The PDK used here is IHP SG13G2 with a modified .lib file: the timing, capacitance and power values were changed, while the .lef, .gds and wire RC files are unchanged. All results below are for the modified .lib, and differ from what the original PDK gives.

===== src/rtl/cdc_addr_egress_pkg.sv =====
// Shared types for the address-FIFO egress stage: request field layout,
// buffer occupancy encoding and the FIFO-word unpack helper.
package cdc_addr_egress_pkg;

  localparam int REQ_ID_BITS    = 8;
  localparam int REQ_ADDR_BITS  = 32;
  localparam int REQ_LEN_BITS   = 4;
  localparam int REQ_SIZE_BITS  = 3;
  localparam int REQ_BURST_BITS = 2;
  localparam int REQ_DATA_BITS  = REQ_ID_BITS + REQ_ADDR_BITS + REQ_LEN_BITS
                                + REQ_SIZE_BITS + REQ_BURST_BITS;

  // Bit offsets of each field inside the FIFO word, LSB first.
  localparam int BURST_LSB = 0;
  localparam int SIZE_LSB  = BURST_LSB + REQ_BURST_BITS;
  localparam int LEN_LSB   = SIZE_LSB + REQ_SIZE_BITS;
  localparam int ADDR_LSB  = LEN_LSB + REQ_LEN_BITS;
  localparam int ID_LSB    = ADDR_LSB + REQ_ADDR_BITS;

  typedef struct packed {
    logic [REQ_ID_BITS-1:0]    id;
    logic [REQ_ADDR_BITS-1:0]  addr;
    logic [REQ_LEN_BITS-1:0]   len;
    logic [REQ_SIZE_BITS-1:0]  size;
    logic [REQ_BURST_BITS-1:0] burst;
  } addr_req_t;

  typedef enum logic [1:0] {
    OCC_EMPTY = 2'd0,
    OCC_ONE   = 2'd1,
    OCC_TWO   = 2'd2
  } occ_e;

  function automatic addr_req_t unpack_word(input logic [REQ_DATA_BITS-1:0] w);
    addr_req_t r;
    r.id    = w[ID_LSB    +: REQ_ID_BITS];
    r.addr  = w[ADDR_LSB  +: REQ_ADDR_BITS];
    r.len   = w[LEN_LSB   +: REQ_LEN_BITS];
    r.size  = w[SIZE_LSB  +: REQ_SIZE_BITS];
    r.burst = w[BURST_LSB +: REQ_BURST_BITS];
    return r;
  endfunction

endpackage


===== src/rtl/cdc_addr_egress_if.sv =====
// Downstream address request channel: valid/ready plus unpacked request fields.
interface cdc_addr_egress_if
  import cdc_addr_egress_pkg::*;
#(
  parameter int ID_BITS    = REQ_ID_BITS,
  parameter int ADDR_BITS  = REQ_ADDR_BITS,
  parameter int LEN_BITS   = REQ_LEN_BITS,
  parameter int SIZE_BITS  = REQ_SIZE_BITS,
  parameter int BURST_BITS = REQ_BURST_BITS
) ();

  logic                  m_valid;
  logic                  m_ready;
  logic [ID_BITS-1:0]    m_id;
  logic [ADDR_BITS-1:0]  m_addr;
  logic [LEN_BITS-1:0]   m_len;
  logic [SIZE_BITS-1:0]  m_size;
  logic [BURST_BITS-1:0] m_burst;

  modport master (
    output m_valid, m_id, m_addr, m_len, m_size, m_burst,
    input  m_ready
  );

  modport slave (
    input  m_valid, m_id, m_addr, m_len, m_size, m_burst,
    output m_ready
  );

endinterface


===== src/rtl/cdc_addr_egress_skid_buf2.sv =====
// Two-entry valid/ready buffer with registered output; the head entry drives
// the output directly so downstream sees flop outputs only.
module cdc_addr_egress_skid_buf2
  import cdc_addr_egress_pkg::*;
(
  input  logic      clk,
  input  logic      rst,
  input  logic      in_valid_i,
  output logic      in_ready_o,
  input  addr_req_t in_data_i,
  output logic      out_valid_o,
  input  logic      out_ready_i,
  output addr_req_t out_data_o,
  output occ_e      occ_o
);

  occ_e      occ_q;
  addr_req_t head_q;
  addr_req_t tail_q;
  logic      push;
  logic      pop;

  assign pop        = (occ_q != OCC_EMPTY) && out_ready_i;
  // A pop in the same cycle frees the slot the new word will land in.
  assign in_ready_o = (occ_q != OCC_TWO) || pop;
  assign push       = in_valid_i && in_ready_o;

  always_ff @(posedge clk or posedge rst) begin
    if (rst) begin
      occ_q  <= OCC_EMPTY;
      // NOTE: both payload entries are reset as well, so the request fields
      // read as zero out of reset rather than as stale or unknown data.
      head_q <= '0;
      tail_q <= '0;
    end else begin
      // NOTE: non-blocking assignments here so head_q <= tail_q below picks
      // up the pre-edge tail, not a value written earlier in this block.
      unique case (occ_q)
        OCC_EMPTY: begin
          if (push) begin
            head_q <= in_data_i;
            occ_q  <= OCC_ONE;
          end
        end
        OCC_ONE: begin
          unique case ({push, pop})
            2'b10: begin
              tail_q <= in_data_i;
              occ_q  <= OCC_TWO;
            end
            2'b01: occ_q  <= OCC_EMPTY;
            2'b11: head_q <= in_data_i;
            default: ;
          endcase
        end
        OCC_TWO: begin
          if (pop) begin
            head_q <= tail_q;
            if (push) tail_q <= in_data_i;
            else      occ_q  <= OCC_ONE;
          end
        end
        default: occ_q <= OCC_EMPTY;
      endcase
    end
  end

  assign out_valid_o = (occ_q != OCC_EMPTY);
  assign out_data_o  = head_q;
  assign occ_o       = occ_q;

endmodule


===== src/rtl/cdc_addr_egress.sv =====
// Read-side consumer of the clock-crossing address FIFO: pops words under a
// credit limit, buffers two, issues them downstream and tracks completions.
module cdc_addr_egress
  import cdc_addr_egress_pkg::*;
#(
  parameter  int DATA_BITS       = REQ_DATA_BITS,
  parameter  int ID_BITS         = REQ_ID_BITS,
  parameter  int ADDR_BITS       = REQ_ADDR_BITS,
  parameter  int LEN_BITS        = REQ_LEN_BITS,
  parameter  int SIZE_BITS       = REQ_SIZE_BITS,
  parameter  int BURST_BITS      = REQ_BURST_BITS,
  parameter  int MAX_OUTSTANDING = 4,
  localparam int CNT_BITS        = $clog2(MAX_OUTSTANDING + 1)
) (
  input  logic                     clk,
  input  logic                     rst,
  input  logic                     fifo_not_empty_i,
  input  logic [DATA_BITS-1:0]     fifo_r_data_i,
  output logic                     fifo_rd_en_o,
  cdc_addr_egress_if.master        m_if,
  input  logic                     rsp_done_i,
  output logic [CNT_BITS-1:0]      outstanding_o,
  output logic                     err_underflow_o
);

  addr_req_t           in_data;
  addr_req_t           head;
  occ_e                occ;
  logic                in_valid;
  logic                in_ready;
  logic                out_valid;
  logic                pop;
  logic                credit_ok;
  logic [CNT_BITS:0]   in_flight;
  logic [CNT_BITS-1:0] outstanding_q;
  logic                err_underflow_q;

  assign in_data = unpack_word(fifo_r_data_i);
  assign pop     = out_valid && m_if.m_ready;

  // Buffered words count against the credit limit as well as issued ones; a
  // pop only moves a credit from the buffer into outstanding_q.
  assign in_flight = (CNT_BITS + 1)'(occ) + {1'b0, outstanding_q};
  assign credit_ok = in_flight < (CNT_BITS + 1)'(MAX_OUTSTANDING);

  // Gated by rst so no pop is requested while the FIFO is being reset too.
  assign in_valid     = fifo_not_empty_i && credit_ok && !rst;
  assign fifo_rd_en_o = in_valid && in_ready;

  cdc_addr_egress_skid_buf2 u_buf (
    .clk         (clk),
    .rst         (rst),
    .in_valid_i  (in_valid),
    .in_ready_o  (in_ready),
    .in_data_i   (in_data),
    .out_valid_o (out_valid),
    .out_ready_i (m_if.m_ready),
    .out_data_o  (head),
    .occ_o       (occ)
  );

  always_ff @(posedge clk or posedge rst) begin
    if (rst) begin
      outstanding_q   <= '0;
      err_underflow_q <= 1'b0;
    end else begin
      unique case ({pop, rsp_done_i})
        2'b10: outstanding_q <= outstanding_q + CNT_BITS'(1);
        2'b01: begin
          if (outstanding_q == '0) err_underflow_q <= 1'b1;
          else                     outstanding_q   <= outstanding_q - CNT_BITS'(1);
        end
        // Pop with completion nets to zero, including at a count of zero.
        default: ;
      endcase
    end
  end

  assign m_if.m_valid    = out_valid;
  assign m_if.m_id       = ID_BITS'(head.id);
  assign m_if.m_addr     = ADDR_BITS'(head.addr);
  assign m_if.m_len      = LEN_BITS'(head.len);
  assign m_if.m_size     = SIZE_BITS'(head.size);
  assign m_if.m_burst    = BURST_BITS'(head.burst);
  assign outstanding_o   = outstanding_q;
  assign err_underflow_o = err_underflow_q;

`ifndef SYNTHESIS
  a_credit_bound: assert property (@(posedge clk) disable iff (rst)
    in_flight <= (CNT_BITS + 1)'(MAX_OUTSTANDING));

  a_rd_needs_data: assert property (@(posedge clk) disable iff (rst)
    fifo_rd_en_o |-> fifo_not_empty_i);

  a_hold_stall: assert property (@(posedge clk) disable iff (rst)
    (out_valid && !m_if.m_ready) |=> (out_valid && $stable(head)));
`endif

endmodule


===== src/flat_wrapper.sv =====
// flat-port wrapper written by rule: the top's interface ports become plain ports
module cdc_addr_egress_flat import cdc_addr_egress_pkg::*;
#(
  parameter  int DATA_BITS       = REQ_DATA_BITS,
  parameter  int ID_BITS         = REQ_ID_BITS,
  parameter  int ADDR_BITS       = REQ_ADDR_BITS,
  parameter  int LEN_BITS        = REQ_LEN_BITS,
  parameter  int SIZE_BITS       = REQ_SIZE_BITS,
  parameter  int BURST_BITS      = REQ_BURST_BITS,
  parameter  int MAX_OUTSTANDING = 4,
  localparam int CNT_BITS        = $clog2(MAX_OUTSTANDING + 1)
)
  (clk, rst, fifo_not_empty_i, fifo_r_data_i, fifo_rd_en_o, rsp_done_i, outstanding_o, err_underflow_o, m_if_m_valid, m_if_m_id, m_if_m_addr, m_if_m_len, m_if_m_size, m_if_m_burst, m_if_m_ready);
  cdc_addr_egress_if #(.ID_BITS(ID_BITS), .ADDR_BITS(ADDR_BITS), .LEN_BITS(LEN_BITS), .SIZE_BITS(SIZE_BITS), .BURST_BITS(BURST_BITS)) m_if_i ();
  input  logic clk;
  input  logic rst;
  input  logic fifo_not_empty_i;
  input  logic [DATA_BITS-1:0] fifo_r_data_i;
  output logic fifo_rd_en_o;
  input  logic rsp_done_i;
  output logic [CNT_BITS-1:0] outstanding_o;
  output logic err_underflow_o;
  output wire logic [$bits(m_if_i.m_valid)-1:0] m_if_m_valid;
  output wire logic [$bits(m_if_i.m_id)-1:0] m_if_m_id;
  output wire logic [$bits(m_if_i.m_addr)-1:0] m_if_m_addr;
  output wire logic [$bits(m_if_i.m_len)-1:0] m_if_m_len;
  output wire logic [$bits(m_if_i.m_size)-1:0] m_if_m_size;
  output wire logic [$bits(m_if_i.m_burst)-1:0] m_if_m_burst;
  input wire logic [$bits(m_if_i.m_ready)-1:0] m_if_m_ready;
  assign m_if_m_valid = m_if_i.m_valid;
  assign m_if_m_id = m_if_i.m_id;
  assign m_if_m_addr = m_if_i.m_addr;
  assign m_if_m_len = m_if_i.m_len;
  assign m_if_m_size = m_if_i.m_size;
  assign m_if_m_burst = m_if_i.m_burst;
  assign m_if_i.m_ready = m_if_m_ready;
  cdc_addr_egress #(.DATA_BITS(DATA_BITS), .ID_BITS(ID_BITS), .ADDR_BITS(ADDR_BITS), .LEN_BITS(LEN_BITS), .SIZE_BITS(SIZE_BITS), .BURST_BITS(BURST_BITS), .MAX_OUTSTANDING(MAX_OUTSTANDING)) u_core (.clk(clk), .rst(rst), .fifo_not_empty_i(fifo_not_empty_i), .fifo_r_data_i(fifo_r_data_i), .fifo_rd_en_o(fifo_rd_en_o), .m_if(m_if_i), .rsp_done_i(rsp_done_i), .outstanding_o(outstanding_o), .err_underflow_o(err_underflow_o));
endmodule

===== config.mk =====
export PLATFORM = ihp-sg13g2
export DESIGN_NAME = cdc_addr_egress_flat
export DESIGN_NICKNAME = d
export VERILOG_FILES = /design/src/rtl/cdc_addr_egress_pkg.sv /design/src/rtl/cdc_addr_egress_if.sv /design/src/rtl/cdc_addr_egress_skid_buf2.sv /design/src/rtl/cdc_addr_egress.sv /design/src/flat_wrapper.sv
export SDC_FILE = /design/constraint.sdc
export NUM_CORES = 1
export LEC_CHECK = 0
export BUFFER_PORTS_ARGS = -buffer_cell sg13g2_buf_1
export CORE_ASPECT_RATIO = 2
export CORE_UTILIZATION = 55
export CTS_CLUSTER_SIZE = 5
export DETAILED_ROUTE_END_ITERATION = 16
export LIB_FILES = /design/modified/sg13g2_stdcell_typ_1p20V_25C.lib
export PLACE_DENSITY = 0.81
export SYNTH_ARGS = -nofsm -noshare
export SYNTH_HDL_FRONTEND = slang
export SYNTH_SLANG_ARGS = --single-unit

===== constraint.sdc =====
create_clock -name clk -period 5.9 [get_ports clk]
set_input_delay 1.18 -clock clk [delete_from_list [all_inputs] [get_ports clk]]
set_output_delay 1.18 -clock clk [all_outputs]
set_load 0.01 [all_outputs]

===== ihp-sg13g2_excerpts/config.mk =====
# Excerpt of ihp-sg13g2/config.mk
# The design's config.mk overrides what is set with ?=.
export DONT_USE_CELLS += \
sg13g2_lgcp_1 \
sg13g2_sighold \
sg13g2_slgcp_1 \
sg13g2_dfrbp_2
export IO_PLACER_V ?= Metal2
export IO_PLACER_H ?= Metal3
export CORE_MARGIN ?= 17.5
export PLACE_DENSITY ?= 0.65
export MIN_ROUTING_LAYER    ?= Metal2
export MAX_ROUTING_LAYER    ?= Metal5

===== ihp-sg13g2_excerpts/tech.lef =====
# Excerpt of ihp-sg13g2/lef/sg13g2_tech.lef
LAYER Metal1
  TYPE ROUTING ;
  DIRECTION HORIZONTAL ;
  PITCH 0.42 ;
  WIDTH 0.16 ;
END Metal1
LAYER Metal2
  TYPE ROUTING ;
  DIRECTION VERTICAL ;
  PITCH 0.48 ;
  WIDTH 0.20 ;
END Metal2
LAYER Metal3
  TYPE ROUTING ;
  DIRECTION HORIZONTAL ;
  PITCH 0.42 ;
  WIDTH 0.20 ;
END Metal3
LAYER Metal4
  TYPE ROUTING ;
  DIRECTION VERTICAL ;
  PITCH 0.48 ;
  WIDTH 0.20 ;
END Metal4
LAYER Metal5
  TYPE ROUTING ;
  DIRECTION HORIZONTAL ;
  PITCH 0.42 ;
  WIDTH 0.20 ;
END Metal5
# Excerpt of ihp-sg13g2/lef/sg13g2_stdcell.lef
SITE CoreSite
  CLASS CORE ;
  SIZE 0.48 BY 3.78 ;
END CoreSite

===== ihp-sg13g2_excerpts/setRC.tcl =====
# Excerpt of ihp-sg13g2/setRC.tcl
# kohm/um and pF/um, for estimates until the routed wires are extracted.
set_layer_rc -layer Metal2 -resistance 2.53519E-03 -capacitance 1.69121E-04
set_layer_rc -layer Metal3 -resistance 1.54329E-03 -capacitance 1.82832E-04
set_layer_rc -layer Metal4 -resistance 6.31424E-04 -capacitance 1.66454E-04
set_layer_rc -layer Metal5 -resistance 6.84051E-04 -capacitance 8.57431E-05
set_wire_rc -signal -resistance 2.07259E-03 -capacitance 1.73072E-04
set_wire_rc -clock -resistance 2.48603E-03 -capacitance 1.44812E-04

===== ihp-sg13g2_excerpts/modified/cells.lib =====
/* modified .lib (not the original values) */
/* Excerpt of the modified library that the flow read. It holds, for a selection of cell families,
   the type with the most instances after synthesis of the first run. It also covers part of the
   worst setup path after synthesis of the first run. Some of that path's arcs have their delay
   table, with only the index points near the path's slews and loads. Of an arc's conditions, only
   those that set its delay on the path are kept. Further tables are examples, with their first few
   index points only. Everything else is left out. */
/* /design/modified/sg13g2_stdcell_typ_1p20V_25C.lib (modified) */
library (sg13g2_stdcell_typ_1p20V_25C) {
  delay_model : table_lookup;
  capacitive_load_unit (1,pf);
  leakage_power_unit : "1pW";
  time_unit : "1ns";
  voltage_unit : "1V";
  nom_voltage : 1.2;
  power_lut_template (POWER_7x7ds1) {
    variable_1 : input_transition_time;
    variable_2 : total_output_net_capacitance;
  }
  lu_table_template (TIMING_DELAY_7x7ds1) {
    variable_1 : input_net_transition;
    variable_2 : total_output_net_capacitance;
  }
  power_lut_template (passive_POWER_7x1ds1) {
    variable_1 : input_transition_time;
  }
  cell (sg13g2_a221oi_1) {
    area : 14.5152;
    cell_leakage_power : 191.006;
    pin (Y) {
      direction : "output";
      function : "!((A1*A2)+(B1*B2)+C1)";
      timing () {
        related_pin : "C1";
        timing_sense : negative_unate;
        timing_type : combinational;
        when : "(!A1 * !A2 * B1 * !B2)";
        cell_rise (TIMING_DELAY_7x7ds1) {
          index_1 ("0.0186, 0.0966");
          index_2 ("0.001, 0.0234");
          values ( \
            "0.0809111, 0.303087", \
            "0.11868, 0.346039" \
          );
        }
      }
    }
    pin (A1) {
      direction : "input";
      capacitance : 0.00290722;
    }
    pin (A2) {
      direction : "input";
      capacitance : 0.00294242;
    }
    pin (B1) {
      direction : "input";
      capacitance : 0.00286604;
    }
    pin (B2) {
      direction : "input";
      capacitance : 0.00296018;
    }
    pin (C1) {
      direction : "input";
      capacitance : 0.00279878;
    }
  }
  cell (sg13g2_and2_1) {
    area : 9.072;
    cell_leakage_power : 94.9509;
    pin (X) {
      direction : "output";
      function : "(A*B)";
      timing () {
        related_pin : "A";
        timing_sense : positive_unate;
        timing_type : combinational;
        cell_rise (TIMING_DELAY_7x7ds1) {
          index_1 ("0.0186, 0.0966, 0.174");
          index_2 ("0.001, 0.0234, 0.039");
          values ( \
            "0.0941424, 0.191816, 0.253875", \
            "0.139852, 0.238908, 0.300858", \
            "0.169848, 0.270077, 0.332348" \
          );
        }
      }
    }
    pin (A) {
      direction : "input";
      capacitance : 0.00269511;
    }
    pin (B) {
      direction : "input";
      capacitance : 0.00268829;
    }
  }
  cell (sg13g2_buf_2) {
    area : 9.072;
    cell_leakage_power : 194.253;
    pin (X) {
      direction : "output";
      function : "A";
      timing () {
        related_pin : "A";
        timing_sense : positive_unate;
        timing_type : combinational;
        cell_rise (TIMING_DELAY_7x7ds1) {
          index_1 ("0.0186, 0.0966, 0.174");
          index_2 ("0.001, 0.0468, 0.078");
          values ( \
            "0.0706461, 0.159015, 0.214158", \
            "0.117821, 0.207551, 0.262634", \
            "0.148344, 0.239941, 0.295108" \
          );
        }
      }
    }
    pin (A) {
      direction : "input";
      capacitance : 0.00335265;
    }
  }
  cell (sg13g2_dfrbpq_1) {
    area : 48.9888;
    cell_leakage_power : 530.937;
    pin (Q) {
      direction : "output";
      function : "IQ";
      timing () {
        related_pin : "CLK";
        timing_sense : non_unate;
        timing_type : rising_edge;
        cell_rise (TIMING_DELAY_7x7ds1) {
          index_1 ("0.0186, 0.0966");
          index_2 ("0.001, 0.0234, 0.039");
          values ( \
            "0.168817, 0.23928, 0.286062", \
            "0.209394, 0.280478, 0.327385" \
          );
        }
      }
    }
    pin (CLK) {
      direction : "input";
      capacitance : 0.00351749;
      internal_power () {
        rise_power (passive_POWER_7x1ds1) {
          index_1 ("0.0186, 0.0966, 0.174");
          values ( \
            "0.0118201, 0.0114067, 0.011435" \
          );
        }
      }
    }
    pin (D) {
      direction : "input";
      capacitance : 0.00180292;
    }
    pin (RESET_B) {
      direction : "input";
      capacitance : 0.00646006;
    }
    ff (IQ,IQN) {
      clear : "RESET_B'";
      clocked_on : "CLK";
      next_state : "D";
    }
  }
  cell (sg13g2_inv_1) {
    area : 5.4432;
    cell_leakage_power : 39.062;
    pin (Y) {
      direction : "output";
      function : "!(A)";
      timing () {
        related_pin : "A";
        timing_sense : negative_unate;
        timing_type : combinational;
        cell_rise (TIMING_DELAY_7x7ds1) {
          index_1 ("0.0186, 0.0966, 0.174");
          index_2 ("0.001, 0.0234");
          values ( \
            "0.0294075, 0.121403", \
            "0.0569618, 0.182152", \
            "0.0707268, 0.230273" \
          );
        }
      }
    }
    pin (A) {
      direction : "input";
      capacitance : 0.00364166;
    }
  }
  cell (sg13g2_mux2_1) {
    area : 18.144;
    cell_leakage_power : 280.826;
    pin (X) {
      direction : "output";
      function : "(!S*A0)+(S*A1)";
      timing () {
        related_pin : "A0";
        timing_sense : positive_unate;
        timing_type : combinational;
        cell_rise (TIMING_DELAY_7x7ds1) {
          index_1 ("0.0186, 0.0966, 0.174");
          index_2 ("0.001, 0.0234, 0.039");
          values ( \
            "0.103424, 0.195873, 0.253983", \
            "0.149915, 0.242799, 0.301036", \
            "0.181552, 0.275605, 0.334029" \
          );
        }
      }
      internal_power () {
        related_pin : "S";
        rise_power (POWER_7x7ds1) {
          index_1 ("0.0186, 0.0966");
          index_2 ("0.001, 0.0234, 0.039");
          values ( \
            "0.0153397, 0.015983, 0.0160294", \
            "0.0151854, 0.015796, 0.0158947" \
          );
        }
      }
    }
    pin (A0) {
      direction : "input";
      capacitance : 0.00244688;
    }
    pin (A1) {
      direction : "input";
      capacitance : 0.00253846;
    }
    pin (S) {
      direction : "input";
      capacitance : 0.00444427;
    }
  }
  cell (sg13g2_nand2_1) {
    area : 7.2576;
    cell_leakage_power : 84.4954;
    pin (Y) {
      direction : "output";
      function : "!(A*B)";
      timing () {
        related_pin : "B";
        timing_sense : negative_unate;
        timing_type : combinational;
        cell_fall (TIMING_DELAY_7x7ds1) {
          index_1 ("0.0186, 0.0966, 0.174, 0.3294");
          index_2 ("0.001, 0.0234");
          values ( \
            "0.0361127, 0.13202", \
            "0.0614852, 0.170012", \
            "0.0761903, 0.20225", \
            "0.0951031, 0.255014" \
          );
        }
      }
    }
    pin (A) {
      direction : "input";
      capacitance : 0.00334768;
    }
    pin (B) {
      direction : "input";
      capacitance : 0.00345462;
    }
  }
  cell (sg13g2_nor2_1) {
    area : 7.2576;
    cell_leakage_power : 53.071;
    pin (Y) {
      direction : "output";
      function : "!(A+B)";
    }
    pin (A) {
      direction : "input";
      capacitance : 0.00389207;
    }
    pin (B) {
      direction : "input";
      capacitance : 0.0037364;
    }
  }
  cell (sg13g2_nor2_2) {
    area : 10.8864;
    pin (Y) {
      direction : "output";
      function : "!(A+B)";
      timing () {
        related_pin : "B";
        timing_sense : negative_unate;
        timing_type : combinational;
        cell_rise (TIMING_DELAY_7x7ds1) {
          index_1 ("0.0186, 0.0966");
          index_2 ("0.001, 0.0234");
          values ( \
            "0.0419322, 0.134078", \
            "0.0696396, 0.179877" \
          );
        }
      }
    }
    pin (A) {
      direction : "input";
      capacitance : 0.00742825;
    }
    pin (B) {
      direction : "input";
      capacitance : 0.00717353;
    }
  }
  cell (sg13g2_o21ai_1) {
    area : 9.072;
    cell_leakage_power : 144.37;
    pin (Y) {
      direction : "output";
      function : "!((A1+A2)*B1)";
      timing () {
        related_pin : "A1";
        timing_sense : negative_unate;
        timing_type : combinational;
        cell_rise (TIMING_DELAY_7x7ds1) {
          index_1 ("0.0186, 0.0966, 0.174");
          index_2 ("0.001, 0.0234");
          values ( \
            "0.0721888, 0.241517", \
            "0.102976, 0.276515", \
            "0.122995, 0.306466" \
          );
        }
      }
      internal_power () {
        related_pin : "B1";
        rise_power (POWER_7x7ds1) {
          index_1 ("0.0186, 0.0966, 0.174");
          index_2 ("0.001, 0.0234");
          values ( \
            "0.00312431, 0.00407176", \
            "0.00284137, 0.00363633", \
            "0.00311492, 0.00336946" \
          );
        }
      }
    }
    pin (A1) {
      direction : "input";
      capacitance : 0.00320297;
    }
    pin (A2) {
      direction : "input";
      capacitance : 0.00317357;
    }
    pin (B1) {
      direction : "input";
      capacitance : 0.00304915;
    }
  }
  cell (sg13g2_or2_1) {
    area : 9.072;
    cell_leakage_power : 78.1286;
    pin (X) {
      direction : "output";
      function : "(A+B)";
      timing () {
        related_pin : "A";
        timing_sense : positive_unate;
        timing_type : combinational;
        cell_rise (TIMING_DELAY_7x7ds1) {
          index_1 ("0.0186, 0.0966, 0.174");
          index_2 ("0.001, 0.0234");
          values ( \
            "0.0648217, 0.140692", \
            "0.10756, 0.184032", \
            "0.135122, 0.212594" \
          );
        }
      }
    }
    pin (A) {
      direction : "input";
      capacitance : 0.00266625;
    }
    pin (B) {
      direction : "input";
      capacitance : 0.00248089;
    }
  }
  cell (sg13g2_xnor2_1) {
    area : 14.5152;
    cell_leakage_power : 120.756;
    pin (Y) {
      direction : "output";
      function : "!(A^B)";
      timing () {
        related_pin : "A";
        timing_sense : non_unate;
        timing_type : combinational;
        cell_rise (TIMING_DELAY_7x7ds1) {
          index_1 ("0.0186, 0.0966");
          index_2 ("0.001, 0.0234, 0.039");
          values ( \
            "0.0636434, 0.218106, 0.323326", \
            "0.0958672, 0.255742, 0.361388" \
          );
        }
      }
    }
    pin (A) {
      direction : "input";
      capacitance : 0.00579044;
    }
    pin (B) {
      direction : "input";
      capacitance : 0.00524096;
    }
  }
}

# results with the modified .lib
* Yosys cells after proc, flatten, opt, wreduce, memory -nomap -nowiden
Index checks and enable logic that the tools add are counted.
Storage, ports and cells: input bits 54, bits in registers 104, logic and storage cells 64, output and inout port bits 55
Cells by class: equality and inequality tests 16, muxes and demuxes 14, reduce and logical (&&, ||, !) cells 17, $add $sub $neg 3, magnitude comparators 1
Operator list (number):
- $mux W49 | 5
- $pmux W49 S3 | 1
- $pmux W49 S2 | 1
- $ne A2 B2 Y1 const B | 6
- $reduce_and A4 Y1 | 3
- $eq A2 B2 Y1 const B | 4
- $eq A2 B1 Y1 const B | 3
- $mux W2 | 3
- $pmux W2 S3 | 1
- $pmux W3 S2 | 1
- $reduce_bool A2 Y1 | 3
- $add A2 B3 Y4 | 1
- $logic_and A1 B1 Y1 | 4
- $lt A4 B3 Y1 const B | 1
- $ne A2 B1 Y1 const B | 2
- $pmux W2 S2 | 1
- $reduce_and A2 Y1 | 2
- $add A3 B1 Y3 const B | 1
- $logic_not A3 Y1 | 1
- $mux W3 | 1
- $ne A3 B2 Y1 const B | 1
- $reduce_bool A3 Y1 | 1
- $sub A3 B1 Y3 const B | 1
- $logic_not A2 Y1 | 1
- other kinds (2) | 2

* Longest topological paths before layout
Gate-level depths: netlist of the first run.
word-level depth 8, gate-level depth with buffers 8, depth with buffers taken out 4

* Cells and area by module
Synthesis of the first run repeated with hierarchy kept, for this count alone.
Unflattened totals: cells, all modules 322, area, all modules 8464.1 um^2
By module, submodules not included:
- cdc_addr_egress_skid_buf2 | cells each 286, area each 7948.9 um^2, sequential area each 4898.9 um^2, times used 1
- cdc_addr_egress | cells each 36, area each 515.2 um^2, sequential area each 196.0 um^2, times used 1

* Worst setup path before layout of the first run
Ideal clock, no wire load.
kind input port to output port, from input port rst, to output port fifo_rd_en_o, data required time 4720 ps, setup slack 3113 ps, buffers on the path 0, stages on the path 3, data arrival time 1607 ps, cells stage by stage nor2_2 nand2_1 a221oi_1
Between the ends: word-level cells in the longest chain between the ends 3
RTL lines:
- start, declared | line flat_wrapper.sv:16 | input logic rst;
- $logic_not A1 Y1 | line cdc_addr_egress.sv:47 | assign in_valid = fifo_not_empty_i && credit_ok && !rst;
- $logic_and A1 B1 Y1 | line cdc_addr_egress.sv:47
- $logic_and A1 B1 Y1 | line cdc_addr_egress.sv:48 | assign fifo_rd_en_o = in_valid && in_ready;
- end, declared | line flat_wrapper.sv:19 | output logic fifo_rd_en_o;
Every way passes these cells.

* Worst setup path in the final report of the first run
Ends and elaborated chain as after synthesis.

* Cells and area after synthesis of the first run, for the excerpt's cell types
Cells by type:
- mux2_1 | number 148, total area 2685.3 um^2
- dfrbpq_1 | number 104, total area 5094.8 um^2
- o21ai_1 | number 7, total area 63.5 um^2
- nor2_1 | number 7, total area 50.8 um^2
- buf_2 | number 6, total area 54.4 um^2
- inv_1 | number 6, total area 32.7 um^2
- or2_1 | number 5, total area 45.4 um^2
- nand2_1 | number 5, total area 36.3 um^2
- a221oi_1 | number 3, total area 43.5 um^2
- and2_1 | number 2, total area 18.1 um^2
- xnor2_1 | number 1, total area 14.5 um^2
- nor2_2 | number 1, total area 10.9 um^2
- other types (14) | number 29, total area 439.0 um^2
- all cells | number 324, total area 8589.3 um^2

* Worst setup path after synthesis of the first run, arc by arc
Ideal clock, no wire load.
Start of the path: kind input port to output port, arrival at the input port 1.1800 ns
Arcs:
- nor2_2 | timing arc B -> Y, edge in and out fall -> rise, input slew 0.0000 ns, fanout 5, load 0.0163 pF, arc delay 0.0953 ns, output arrival 1.2753 ns
- nand2_1 | timing arc B -> Y, edge in and out rise -> fall, input slew 0.1255 ns, fanout 4, load 0.0121 pF, arc delay 0.1241 ns, output arrival 1.3994 ns
- a221oi_1 | timing arc C1 -> Y, edge in and out fall -> rise, input slew 0.0921 ns, fanout 1, load 0.0100 pF, arc delay 0.2077 ns, output arrival 1.6071 ns
At the end point: data arrival time 1.6071 ns, data required time 4.7200 ns, setup slack 3.1129 ns

# results with the modified .lib
==> results of run 1 <==
==> how the worst min path moves through the flow <==
stage | startpoint | to | slack [ps] | cells after the start
finish | u_core.err_underflow_o$_DFFE_PP0P_ | u_core.err_underflow_o$_DFFE_PP0P_ | 360 | 1
global route | u_core.err_underflow_o$_DFFE_PP0P_ | u_core.err_underflow_o$_DFFE_PP0P_ | 380 | 1
CTS | u_core.err_underflow_o$_DFFE_PP0P_ | u_core.err_underflow_o$_DFFE_PP0P_ | 360 | 1
detailed placement | u_core.err_underflow_o$_DFFE_PP0P_ | u_core.err_underflow_o$_DFFE_PP0P_ | 340 | 1
global placement | u_core.err_underflow_o$_DFFE_PP0P_ | u_core.err_underflow_o$_DFFE_PP0P_ | 340 | 1
floorplan | u_core.u_buf.tail_q[0]$_DFFE_PP0P_ | u_core.u_buf.tail_q[0]$_DFFE_PP0P_ | 350 | 1
==> flip-flops by register name, summed over array words and instances (netlist names) <==
name	count
u_core.err_underflow_o	1
u_core.outstanding_o	3
u_core.u_buf.occ_o	2
u_core.u_buf.out_data_o	49
u_core.u_buf.tail_q	49
==> cell usage in the layout (no fill, tap or decap), drive strengths merged <==
| cell | n |
|---|---|
| buf | 163 |
| dfrbpq | 104 |
| mux2 | 148 |
| nor2b | 2 |
| or2 | 5 |
| a21o | 2 |
| nand3 | 3 |
| xnor2 | 1 |
| and3 | 1 |
| o21ai | 7 |
| and2 | 2 |
| nand4 | 1 |
| nor2 | 8 |
| inv | 14 |
| a221oi | 3 |
| a21oi | 2 |
| a22oi | 2 |
| nor3 | 3 |
| nand2 | 5 |
==> worst max-delay path: cells and delay by family <==
family | cells | cell delay (ps)
and+or+nand+nor | 2 | 290
AOI/OAI and AO/OA | 1 | 170
buffers and inverters | 2 | 280
==> cell usage after synthesis, types with 2 or more instances <==
cell type  instances  area, um2
nor2_1             7       50.8
or2_1              5       45.4
mux2_1           148       2690
o21ai_1            7       63.5
a22oi_1            2       21.7
and2_1             2       18.1
inv_1              6       32.7
a21o_1             2       25.4
nand2_1            5       36.3
buf_8              5        118
a221oi_1           3       43.5
nand3_1            3       27.2
a21oi_1            2       18.1
dfrbpq_1         104       5090
buf_2              6       54.4
nor3_1             3       27.2
buf_4              2       29.0
buf_1              3       21.8
buf_16             2       90.7
==> power by group through the flow <==
stage	registers, mW	logic, mW	clock network, mW
5_1_grt	1.60	0.638	0.819
6_report	1.57	0.597	0.785
2_1_floorplan	1.60	0.436	0
4_1_cts	1.58	0.605	0.792
3_3_place_gp	1.58	0.589	0
3_5_place_dp	1.59	0.603	0
==> metrics by stage <==
stage,hold WS [ps],instances,total power [mW],util [%],setup slack [ps]
global placement,336,451,2.17,61.0,2310
CTS,358,476,2.98,66.2,2760
detailed placement,337,451,2.19,61.0,2290
global route,377,476,3.06,66.2,2600
floorplan,352,324,2.03,-,1240
finish,356,476,2.96,66.2,2790
==> cell families after synthesis <==
kind of cell    share of synthesized area [%]
mux                                      31.3
flops                                    59.3
buf+inv                                  4.20
simple gates                             3.04
compound gates                           2.01
xor+xnor                                0.169
==> layout make-up <==
cell class	count	area share [%]
flip-flops and latches	104	50.4
repair buffers	146	10.5
inverters	6	0.323
multi-input cells	195	31.0
clock inverters	8	0.430
clock buffers	17	7.41
==> per-layer routing <==
| metal | part of all wire, % | vias to the layer above | global-route usage [%] |
|---|---|---|---|
| Metal5 | 0 | - | 0 |
| Metal4 | 1.2 | 0 | 0 |
| Metal3 | 41 | 35 | 12.0 |
| Metal2 | 57 | 1372 | 22.1 |
| Metal1 | - | 1535 | - |
==> impl_metrics.csv, run 1 <==
group,metric,value,unit
power_and_ir_drop,power.share.clock,26.6,%
floorplanning,chipHeight,212,um
floorplanning,rows,46,
outcome,outcome,"finished, violations left",
yosys,mappedNetlistArea,0.00859,mm2
setup_path,required,4720,ps
global_routing,overflow,0,
final_layout,nFillCells,694,
power_and_ir_drop,power.share.switching,18.3,%
final_layout,areaGrowthSynthToFinish,17.8,%
power_and_ir_drop,seq_power_share,53.3,%
place,dpl_cell_area,0.00932,mm2
setup_path,worst_r2r_path_depth,7,
detailed_routing,first_pass_iters,4,
final_layout,antenna_cells_inserted,0,
detailed_routing,drt-metal2-wl,8.54,mm
floorplanning,fp.dieArea,0.0261,mm2
yosys,yosys.cell_types.count,26,
power_and_ir_drop,internal_power,2.42,mW
clock_tree,numCtsBuffers,17,
setup_path,worst_r2r_startpoint,"u_core.outstanding_o[0]$_DFFE_PP0P_",
clock_tree,cts-resized-gates,0,
setup_path,timing.critical_path.to_type,"output pin",
setup_path,reg2reg_setup_slack,3260,ps
timing,max_clock_freq,322,MHz
outcome,violations_in_the_final_reports,"max-fanout violations",
final_layout,number_of_nets_in_the_layout,524,
run,drv.max_cap_violation_count,0,
global_routing,grt_pass1_wl,23.5,mm
final_layout,regArea,0.00509,mm2
final_layout,multiInputGateArea,0.00313,mm2
setup_path,critPathMostFrequentCell,"buf_1",
yosys,ys_seq_area_share,59.3,%
timing,max_slew_margin,67.0,%
yosys,ys.warnings.count,1,
setup_path,critical_path_top_delay_cell,"buf_1",
setup_path,timing.critical_path.from_type,"input pin",
global_routing,grt_antenna_before_repair,0,
clock_tree,htree_num_levels,4,
setup_path,critical_path_arrival,1930,ps
clock_tree,insertion_delay,440,ps
floorplanning,coreArea,0.0153,mm2
timing,setup-violations-final,0,
clock_tree,path_clk_slew,40,ps
yosys,synth_seq_cells,104,
yosys,post_synth.cell_area_avg,26.5,um2
detailed_routing,wl_per_cell,31.3,um
global_routing,grt_pass1_vias,3345,
floorplanning,horiz_die_dim,123,um
worst_hold_path,class_of_the_tightest_hold_or_removal_check,"reg2reg",
power_and_ir_drop,p_leak,308,nW
setup_path,worstSetupPathType,"in2out",
detailed_routing,dr_wl_metal3,6.18,mm
clock_tree,ctsHoldBuffers,0,
global_routing,global_route.usage.total,8.19,%
yosys,postSynth.topFlopCell,"dfrbpq_1",
clock_tree,cts_tree,"done",
floorplanning,io-pin-count,109,
place,port-buffer-count,108,
setup_path,worstPathMaxFanout,5,
detailed_routing,detailroute.via_count,2942,
timing,rsz_0062_raised_after_global_routing,"false",
yosys,mappedNetlistNets,378,
timing,final_max_slew_viol_count,0,
setup_path,critical_path.reg2reg.endpoint,"u_core.u_buf.out_data_o[4]$_DFFE_PP0P_",
floorplanning,well_tap_count,0,
yosys,syn-instance-count,324,
detailed_routing,drcViolationCount,0,
clock_tree,cts_setup_buffers,0,
clock_tree,number_of_clock_sinks,104,
power_and_ir_drop,powerDensity,292,mW/mm2
detailed_routing,overall_routed_net_length,14.9,mm
place,dp_hpwl,11.8,mm
timing,period_minus_slack,3110,ps
setup_path,timing.critical_path.cells,"buf_1 > nor2_2 > nand2_1 > a221oi_1 > buf_1",
detailed_routing,metal4_wirelength,182,um
timing,fin_crit_sh,52.6,%
setup_path,critPathMaxStageDelay,190,ps
detailed_routing,antenna_left,0,
setup_path,crit_end,"fifo_rd_en_o",
detailed_routing,initial_drc_count,121,
clock_tree,clock_path_buffers,2,
timing,tightest_slew,827,ps
clock_tree,clockRootBuffer,"buf_8",
place,place_congestion,0.533,
timing,timing.final.hold_violations,0,
final_layout,final_design_area_no_fill,0.0101,mm2
final_layout,final_layout_size_suffix_gt1_share,4.41,%
power_and_ir_drop,power.net_switching,540,uW
timing,timing.setup.tns,0,ps
detailed_routing,route.detailed.vias_per_inst,6.18,
timing,clock-skew-final,5.35,ps
setup_path,cp-startpoint,"rst",
floorplanning,start_util,56.2,%
power_and_ir_drop,combPwrFrac,20.2,%
timing,drv_fanout,1,
global_routing,grt_start_max_net_pins,17,
power_and_ir_drop,vdd.ir_drop.worst,2020,uV
Power figures use the tool's default switching activity.
==> inputs of run 2 (changes only) <==
--- a/config.mk
+++ b/config.mk
@@ -7,11 +7,11 @@
 export LEC_CHECK = 0
 export BUFFER_PORTS_ARGS = -buffer_cell sg13g2_buf_1
 export CORE_ASPECT_RATIO = 2
-export CORE_UTILIZATION = 55
+export CORE_UTILIZATION = 49
 export CTS_CLUSTER_SIZE = 5
 export DETAILED_ROUTE_END_ITERATION = 16
 export LIB_FILES = /design/modified/sg13g2_stdcell_typ_1p20V_25C.lib
-export PLACE_DENSITY = 0.81
+export PLACE_DENSITY = 0.76
 export SYNTH_ARGS = -nofsm -noshare
 export SYNTH_HDL_FRONTEND = slang
 export SYNTH_SLANG_ARGS = --single-unit
==> constraint.sdc (replaced) <==
create_clock -name clk -period 2.55 [get_ports clk]
set_input_delay 0.51 -clock clk [delete_from_list [all_inputs] [get_ports clk]]
set_output_delay 0.51 -clock clk [all_outputs]
set_load 0.01 [all_outputs]
# results with the modified .lib
==> run 2 against run 1 <==
The run still ends with max-fanout violations unresolved. Worst setup slack worse by 2300 ps. Clock-buffer cell count unchanged. Utilization down 7.1 points. Combinational power up 130%. Worst hold slack worse by 26 ps. Non-clock buffer count up 10. Sequential share of layout area down 0.41 points. Sequential cell count unchanged. Clock power up 130%. Power up 130%. Routed wire length down 4.0%. Global-route usage down 0.99 points.
==> impl_metrics.csv, run 2 (synthesized netlist as in run 1, its figures left out) <==
group,metric,value,unit
clock_tree,number_of_clock_sinks,104,
timing,max_slew_margin,86.0,%
clock_tree,clock_path_buffers,2,
place,place_congestion,0.520,
place,dpl_cell_area,0.00941,mm2
final_layout,final_design_area_no_fill,0.0102,mm2
floorplanning,rows,49,
global_routing,grt_start_max_net_pins,17,
detailed_routing,initial_drc_count,91,
clock_tree,cts_setup_buffers,0,
floorplanning,io-pin-count,109,
final_layout,mostFrequentLayoutCells,"152 x buf_1, 148 x mux2_1, 104 x dfrbpq_1, 16 x buf_16, 13 x inv_1",
timing,tightest_slew,351,ps
final_layout,most_common_library_cell_in_the_layout_ignoring_fill_and_taps,"buf_1",
final_layout,number_of_nets_in_the_layout,534,
setup_path,worst_r2r_startpoint,"u_core.u_buf.occ_o[1]$_DFFE_PP0P_",
timing,timing.setup.tns,0,ps
detailed_routing,drt-metal2-wl,7.95,mm
floorplanning,coreArea,0.0172,mm2
final_layout,multiInputGateArea,0.00313,mm2
place,port-buffer-count,108,
setup_path,critPathMaxStageDelay,310,ps
worst_hold_path,class_of_the_tightest_hold_or_removal_check,"in2reg",
global_routing,grt_pass1_vias,3341,
clock_tree,numCtsBuffers,17,
floorplanning,fp.dieArea,0.0286,mm2
place,dp_hpwl,11.2,mm
timing,period_minus_slack,2050,ps
floorplanning,horiz_die_dim,129,um
detailed_routing,wl_per_cell,29.4,um
timing,timing.final.hold_violations,0,
global_routing,grt_antenna_before_repair,0,
detailed_routing,drcViolationCount,0,
clock_tree,cts-resized-gates,0,
setup_path,timing.critical_path.to_type,"flip-flop",
detailed_routing,dr_wl_metal3,6.16,mm
power_and_ir_drop,powerDensity,668,mW/mm2
setup_path,timing.critical_path.from_type,"flip-flop",
final_layout,nFillCells,851,
final_layout,antenna_cells_inserted,0,
detailed_routing,first_pass_iters,4,
clock_tree,path_clk_slew,40,ps
clock_tree,ctsHoldBuffers,0,
setup_path,worstSetupPathType,"reg2reg",
place,dp.cells,461,
final_layout,regArea,0.00509,mm2
outcome,violations_in_the_final_reports,"max-fanout violations",
floorplanning,chipHeight,222,um
detailed_routing,antenna_left,0,
clock_tree,insertion_delay,440,ps
global_routing,overflow,0,
clock_tree,clockRootBuffer,"buf_8",
timing,rsz_0062_raised_after_global_routing,"false",
setup_path,worstPathMaxFanout,8,
place,dp_slack,352,ps
setup_path,critPathMostFrequentCell,"buf_1",
power_and_ir_drop,vdd.ir_drop.worst,5070,uV
timing,final_max_slew_viol_count,0,
setup_path,cp-startpoint,"u_core.u_buf.occ_o[1]$_DFFE_PP0P_",
final_layout,layoutNonFillerInstCount,486,
final_layout,final_layout_size_suffix_gt1_share,4.94,%
final_layout,areaGrowthSynthToFinish,18.8,%
timing,setup-violations-final,0,
global_routing,grt_pass1_wl,22.4,mm
clock_tree,htree_num_levels,4,
setup_path,required,2850,ps
run,drv.max_cap_violation_count,0,
global_routing,global_route.usage.total,7.20,%
timing,fin_crit_sh,80.3,%
detailed_routing,overall_routed_net_length,14.3,mm
timing,max_clock_freq,489,MHz
clock_tree,cts_tree,"done",
detailed_routing,route.detailed.vias_per_inst,6.07,
setup_path,timing.critical_path.cells,"nor2b_2 > buf_1 > buf_1 > buf_1 > mux2_1 > mux2_1",
timing,drv_fanout,1,
floorplanning,well_tap_count,0,
setup_path,critical_path_arrival,2350,ps
power_and_ir_drop,power.total,6.82,mW
timing,clock-skew-final,10.7,ps
detailed_routing,metal4_wirelength,188,um
floorplanning,start_util,49.8,%
outcome,outcome,"finished, violations left",
setup_path,critical_path_top_delay_cell,"buf_1",
detailed_routing,detailroute.via_count,2950,
power_and_ir_drop,p_leak,380,nW
worst_hold_path,min_delay_startpoint,"fifo_r_data_i[5]",
timing,setup_ws,503,ps
run 2: where the power goes:
part / internal [mW] / switching, mW
Clock: 1.25 / 0.559
Combinational: 0.947 / 0.432
Sequential: 3.39 / 0.235
Total: 5.59 / 1.23
run 2: per-layer routing:
layer	up-vias	global-route usage (%)	part of all wire [%]
Metal4	0	0	1.3
Metal3	42	10.7	43
Metal5	-	0	0
Metal1	1566	-	-
Metal2	1342	19.0	56
run 2: final cells by class:
cell class                      count  share of cell area (%)
Timing Repair Buffer              156                    11.2
Multi-Input combinational cell    195                    30.7
Inverter                            6                   0.338
Clock buffer                       17                    7.35
Clock inverter                      8                   0.427
Sequential cell                   104                    49.9
run 2: worst max-delay path, delay by kind of cell, from the launching register on:
family	cells	cell delay, ps
buffers and inverters	3	850
muxes	2	470
and+or+nand+nor	1	300
DFF	1	290
run 2: final timing paths:
check | slack, ps | cells past startpoint | end
min in group asynchronous | 440 | 2 | u_core.u_buf.out_data_o[46]$_DFFE_PP0P_
min | 330 | 2 | u_core.u_buf.tail_q[5]$_DFFE_PP0P_
max reg2reg | 500 | 6 | u_core.u_buf.out_data_o[23]$_DFFE_PP0P_
max | 500 | 6 | u_core.u_buf.out_data_o[23]$_DFFE_PP0P_
max in group asynchronous | 1330 | 4 | u_core.u_buf.tail_q[47]$_DFFE_PP0P_
min reg2reg | 350 | 1 | u_core.err_underflow_o$_DFFE_PP0P_
run 2: per-stage QoR:
step	utilization [%]	hold slack [ps]
floorplan	-	352
global placement	54.5	338
detailed placement	54.5	336
CTS	59.1	304
global route	59.1	285
finish	59.1	330
==> inputs of run 3 (changes only) <==
--- a/config.mk
+++ b/config.mk
@@ -5,13 +5,14 @@
 export SDC_FILE = /design/constraint.sdc
 export NUM_CORES = 1
 export LEC_CHECK = 0
+export ABC_AREA = 1
 export BUFFER_PORTS_ARGS = -buffer_cell sg13g2_buf_1
 export CORE_ASPECT_RATIO = 2
-export CORE_UTILIZATION = 49
+export CORE_UTILIZATION = 50
 export CTS_CLUSTER_SIZE = 5
 export DETAILED_ROUTE_END_ITERATION = 16
 export LIB_FILES = /design/modified/sg13g2_stdcell_typ_1p20V_25C.lib
-export PLACE_DENSITY = 0.76
+export PLACE_DENSITY = 0.77
 export SYNTH_ARGS = -nofsm -noshare
 export SYNTH_HDL_FRONTEND = slang
 export SYNTH_SLANG_ARGS = --single-unit
==> constraint.sdc (replaced) <==
create_clock -name clk -period 1.75 [get_ports clk]
set_input_delay 0.35 -clock clk [delete_from_list [all_inputs] [get_ports clk]]
set_output_delay 0.35 -clock clk [all_outputs]
set_load 0.01 [all_outputs]
# results with the modified .lib
==> run 3 against run 2 <==
The run still ends with max-fanout violations unresolved. Power increased by 55%. Via count up 44%. Worst setup slack lost 440 ps. Cell count up 62%. Non-clock buffer count rose by 43. Combinational power is 80% higher. Area after synthesis rose by 5.2%. Highest routed layer is now Metal5. Critical path depth decreased by 1. Clock skew barely moved. Clock power up 46%.
==> impl_metrics.csv, run 3 <==
group,metric,value,unit
outcome,outcome,"finished, violations left",
outcome,violations_in_the_final_reports,"max-fanout violations",
detailed_routing,overall_routed_net_length,16.5,mm
place,place_congestion,0.520,
timing,rsz_0062_raised_after_global_routing,"true",
power_and_ir_drop,powerDensity,958,mW/mm2
floorplanning,start_util,51.6,%
setup_path,worstPathMaxFanout,5,
final_layout,areaGrowthSynthToFinish,22.5,%
yosys,post_synth.cell_area_avg,15.2,um2
timing,max_slew_margin,86.1,%
clock_tree,path_clk_slew,40,ps
setup_path,timing.critical_path.from_type,"flip-flop",
yosys,combinational_family_with_the_most_area_after_synthesis,"compound AO/OA/AOI/OAI gates",
timing,max_clock_freq,593,MHz
final_layout,antenna_cells_inserted,0,
yosys,ys_top_cells_by_count,"166 x nand2_1, 151 x o21ai_1, 112 x inv_1, 104 x dfrbpq_1, 11 x buf_2",
timing,timing.final.hold_violations,0,
final_layout,post-route-util,63.2,%
final_layout,final_layout_size_suffix_gt1_share,8.02,%
setup_path,worstSetupPathType,"reg2out",
global_routing,globalRoute.busiestLayer,"Metal2",
timing,final_max_slew_viol_count,0,
timing,setup-violations-final,0,
floorplanning,horiz_die_dim,130,um
timing,tightest_slew,349,ps
clock_tree,insertion_delay,440,ps
timing,period_minus_slack,1690,ps
yosys,synthMostInstantiatedCell,"nand2_1",
clock_tree,ctsHoldBuffers,0,
global_routing,grt_start_max_net_pins,17,
setup_path,timing.critical_path.to_type,"output pin",
power_and_ir_drop,vdd.ir_drop.worst,20100,uV
yosys,synth_xor_xnor_area_share,0.482,%
detailed_routing,detailroute.via_count,4238,
timing,fin_crit_sh,96.4,%
yosys,mappedNetlistArea,0.00903,mm2
yosys,synth_top_area_share,56.4,%
setup_path,critical_path_arrival,1340,ps
worst_hold_path,class_of_the_tightest_hold_or_removal_check,"in2reg",
floorplanning,coreArea,0.0175,mm2
timing,drv_fanout,1,
detailed_routing,wl_per_cell,20.9,um
run,drv.max_cap_violation_count,0,
detailed_routing,route.detailed.vias_per_inst,5.39,
global_routing,grt_use_metal4,0.144,%
yosys,synth.area.mux_share,0,%
yosys,ys.warnings.count,1,
floorplanning,chipHeight,225,um
global_routing,gr-usage-metal2,22.3,%
final_layout,nFillCells,929,
yosys,mappedNetlistNets,650,
place,dp_hpwl,13.1,mm
power_and_ir_drop,p_leak,354,nW
floorplanning,fp.dieArea,0.0293,mm2
detailed_routing,antenna_left,0,
yosys,postSynth.topFlopCell,"dfrbpq_1",
yosys,synth.area.top_cells,"dfrbpq_1 56%, o21ai_1 15%, nand2_1 13%",
setup_path,required,1400,ps
detailed_routing,initial_drc_count,181,
clock_tree,clock_path_buffers,2,
clock_tree,htree_num_levels,4,
detailed_routing,drcViolationCount,0,
global_routing,global_route.usage.total,8.02,%
final_layout,mostFrequentLayoutCells,"166 x nand2_1, 165 x buf_1, 151 x o21ai_1, 119 x inv_1, 100 x dfrbpq_1",
yosys,syn-instance-count,596,
yosys,ys_seq_area_share,56.4,%
global_routing,overflow,0,
global_routing,grt_antenna_before_repair,0,
yosys,yosys.cell_types.count,21,
yosys,yosys.area.top_type,"dfrbpq_1",
final_layout,number_of_nets_in_the_layout,834,
floorplanning,rows,49,
clock_tree,clockRootBuffer,"buf_8",
timing,clock-skew-final,10.3,ps
global_routing,grt_pass1_vias,4307,
yosys,simple_gate_share_of_the_synthesized_area,15.5,%
clock_tree,cts_tree,"done",
yosys,synth_seq_cells,104,
global_routing,gr-usage-metal3,11.1,%
final_layout,most_common_library_cell_in_the_layout_ignoring_fill_and_taps,"nand2_1",
clock_tree,number_of_clock_sinks,104,
global_routing,grt_pass1_wl,26.7,mm
yosys,synth-compound-area-share,15.7,%
clock_tree,numCtsBuffers,17,
floorplanning,well_tap_count,0,
floorplanning,io-pin-count,109,
place,port-buffer-count,108,
detailed_routing,first_pass_iters,4,
power_and_ir_drop,power.total,10.6,mW
-- run 3: worst paths after layout --
path / startpoint / end / slack, ps / cells after the start
max: u_core.u_buf.occ_o[1]$_DFFE_PP0P_ / fifo_rd_en_o / 60 / 5
min: fifo_r_data_i[7] / u_core.u_buf.tail_q[7]$_DFFE_PP0P_ / 110 / 3
max reg2reg: u_core.u_buf.occ_o[1]$_DFFE_PP0P_ / u_core.u_buf.out_data_o[25]$_DFFE_PP0P_ / 110 / 11
min reg2reg: u_core.err_underflow_o$_DFFE_PP0P_ / u_core.err_underflow_o$_DFFE_PP0P_ / 320 / 1
max in group asynchronous: rst / u_core.u_buf.tail_q[19]$_DFFE_PP0P_ / 880 / 5
min in group asynchronous: rst / u_core.u_buf.out_data_o[47]$_DFFE_PP0P_ / 380 / 3
-- run 3: timing repair --
| action | in CTS | in global routing |
|---|---|---|
| pin swaps | 2 | 3 |
| setup endpoints to repair | 1 | 12 |
| setup buffers | 5 | 8 |
| resized for setup | 6 | 2 |
-- run 3: critical path, stage by stage, from the launching register on --
cell      delay, ps
dfrbpq_2        240
o21ai_1         150
nand3_1         150
buf_2           150
nor2b_1          90
buf_2           130
-- run 3: per-layer routing --
layer / up-vias / wire length, um
Metal2: 1839 / 9470
Metal4: 2 / 424
Metal1: 2310 / -
Metal3: 87 / 6550
Metal5: - / 13
-- run 3: report_power, final --
| group | switching [mW] | internal, mW |
|---|---|---|
| registers | 0.337 | 5.14 |
| logic | 1.23 | 1.25 |
| clock network | 0.814 | 1.82 |
-- run 3: area by class of cell --
cell class	instances	area [um2]	share of cell area (%)
sequential	104	5100	46.1
clock inverter	8	43.5	0.394
multi-input combinational	344	2860	25.8
inverter	114	637	5.76
clock buffer	17	749	6.77
timing repair buffer	199	1670	15.1
-- run 3: kinds of logic after synthesis --
logic type	Yosys count
compound gates	155
xor+xnor	3
buf+inv	148
flops	104
simple gates	186
-- run 3: stage by stage --
step	area (um2)	setup WS, ps	std cells	hold slack, ps	setup TNS [ps]
finish	11100	62.7	786	112	0
global route	11100	-26.9	786	75.0	-33.6
CTS	11000	32.3	778	82.6	0
detailed placement	10200	-12.4	748	303	-12.4
global placement	10200	36.8	748	301	0
floorplan	9040	331	596	314	0
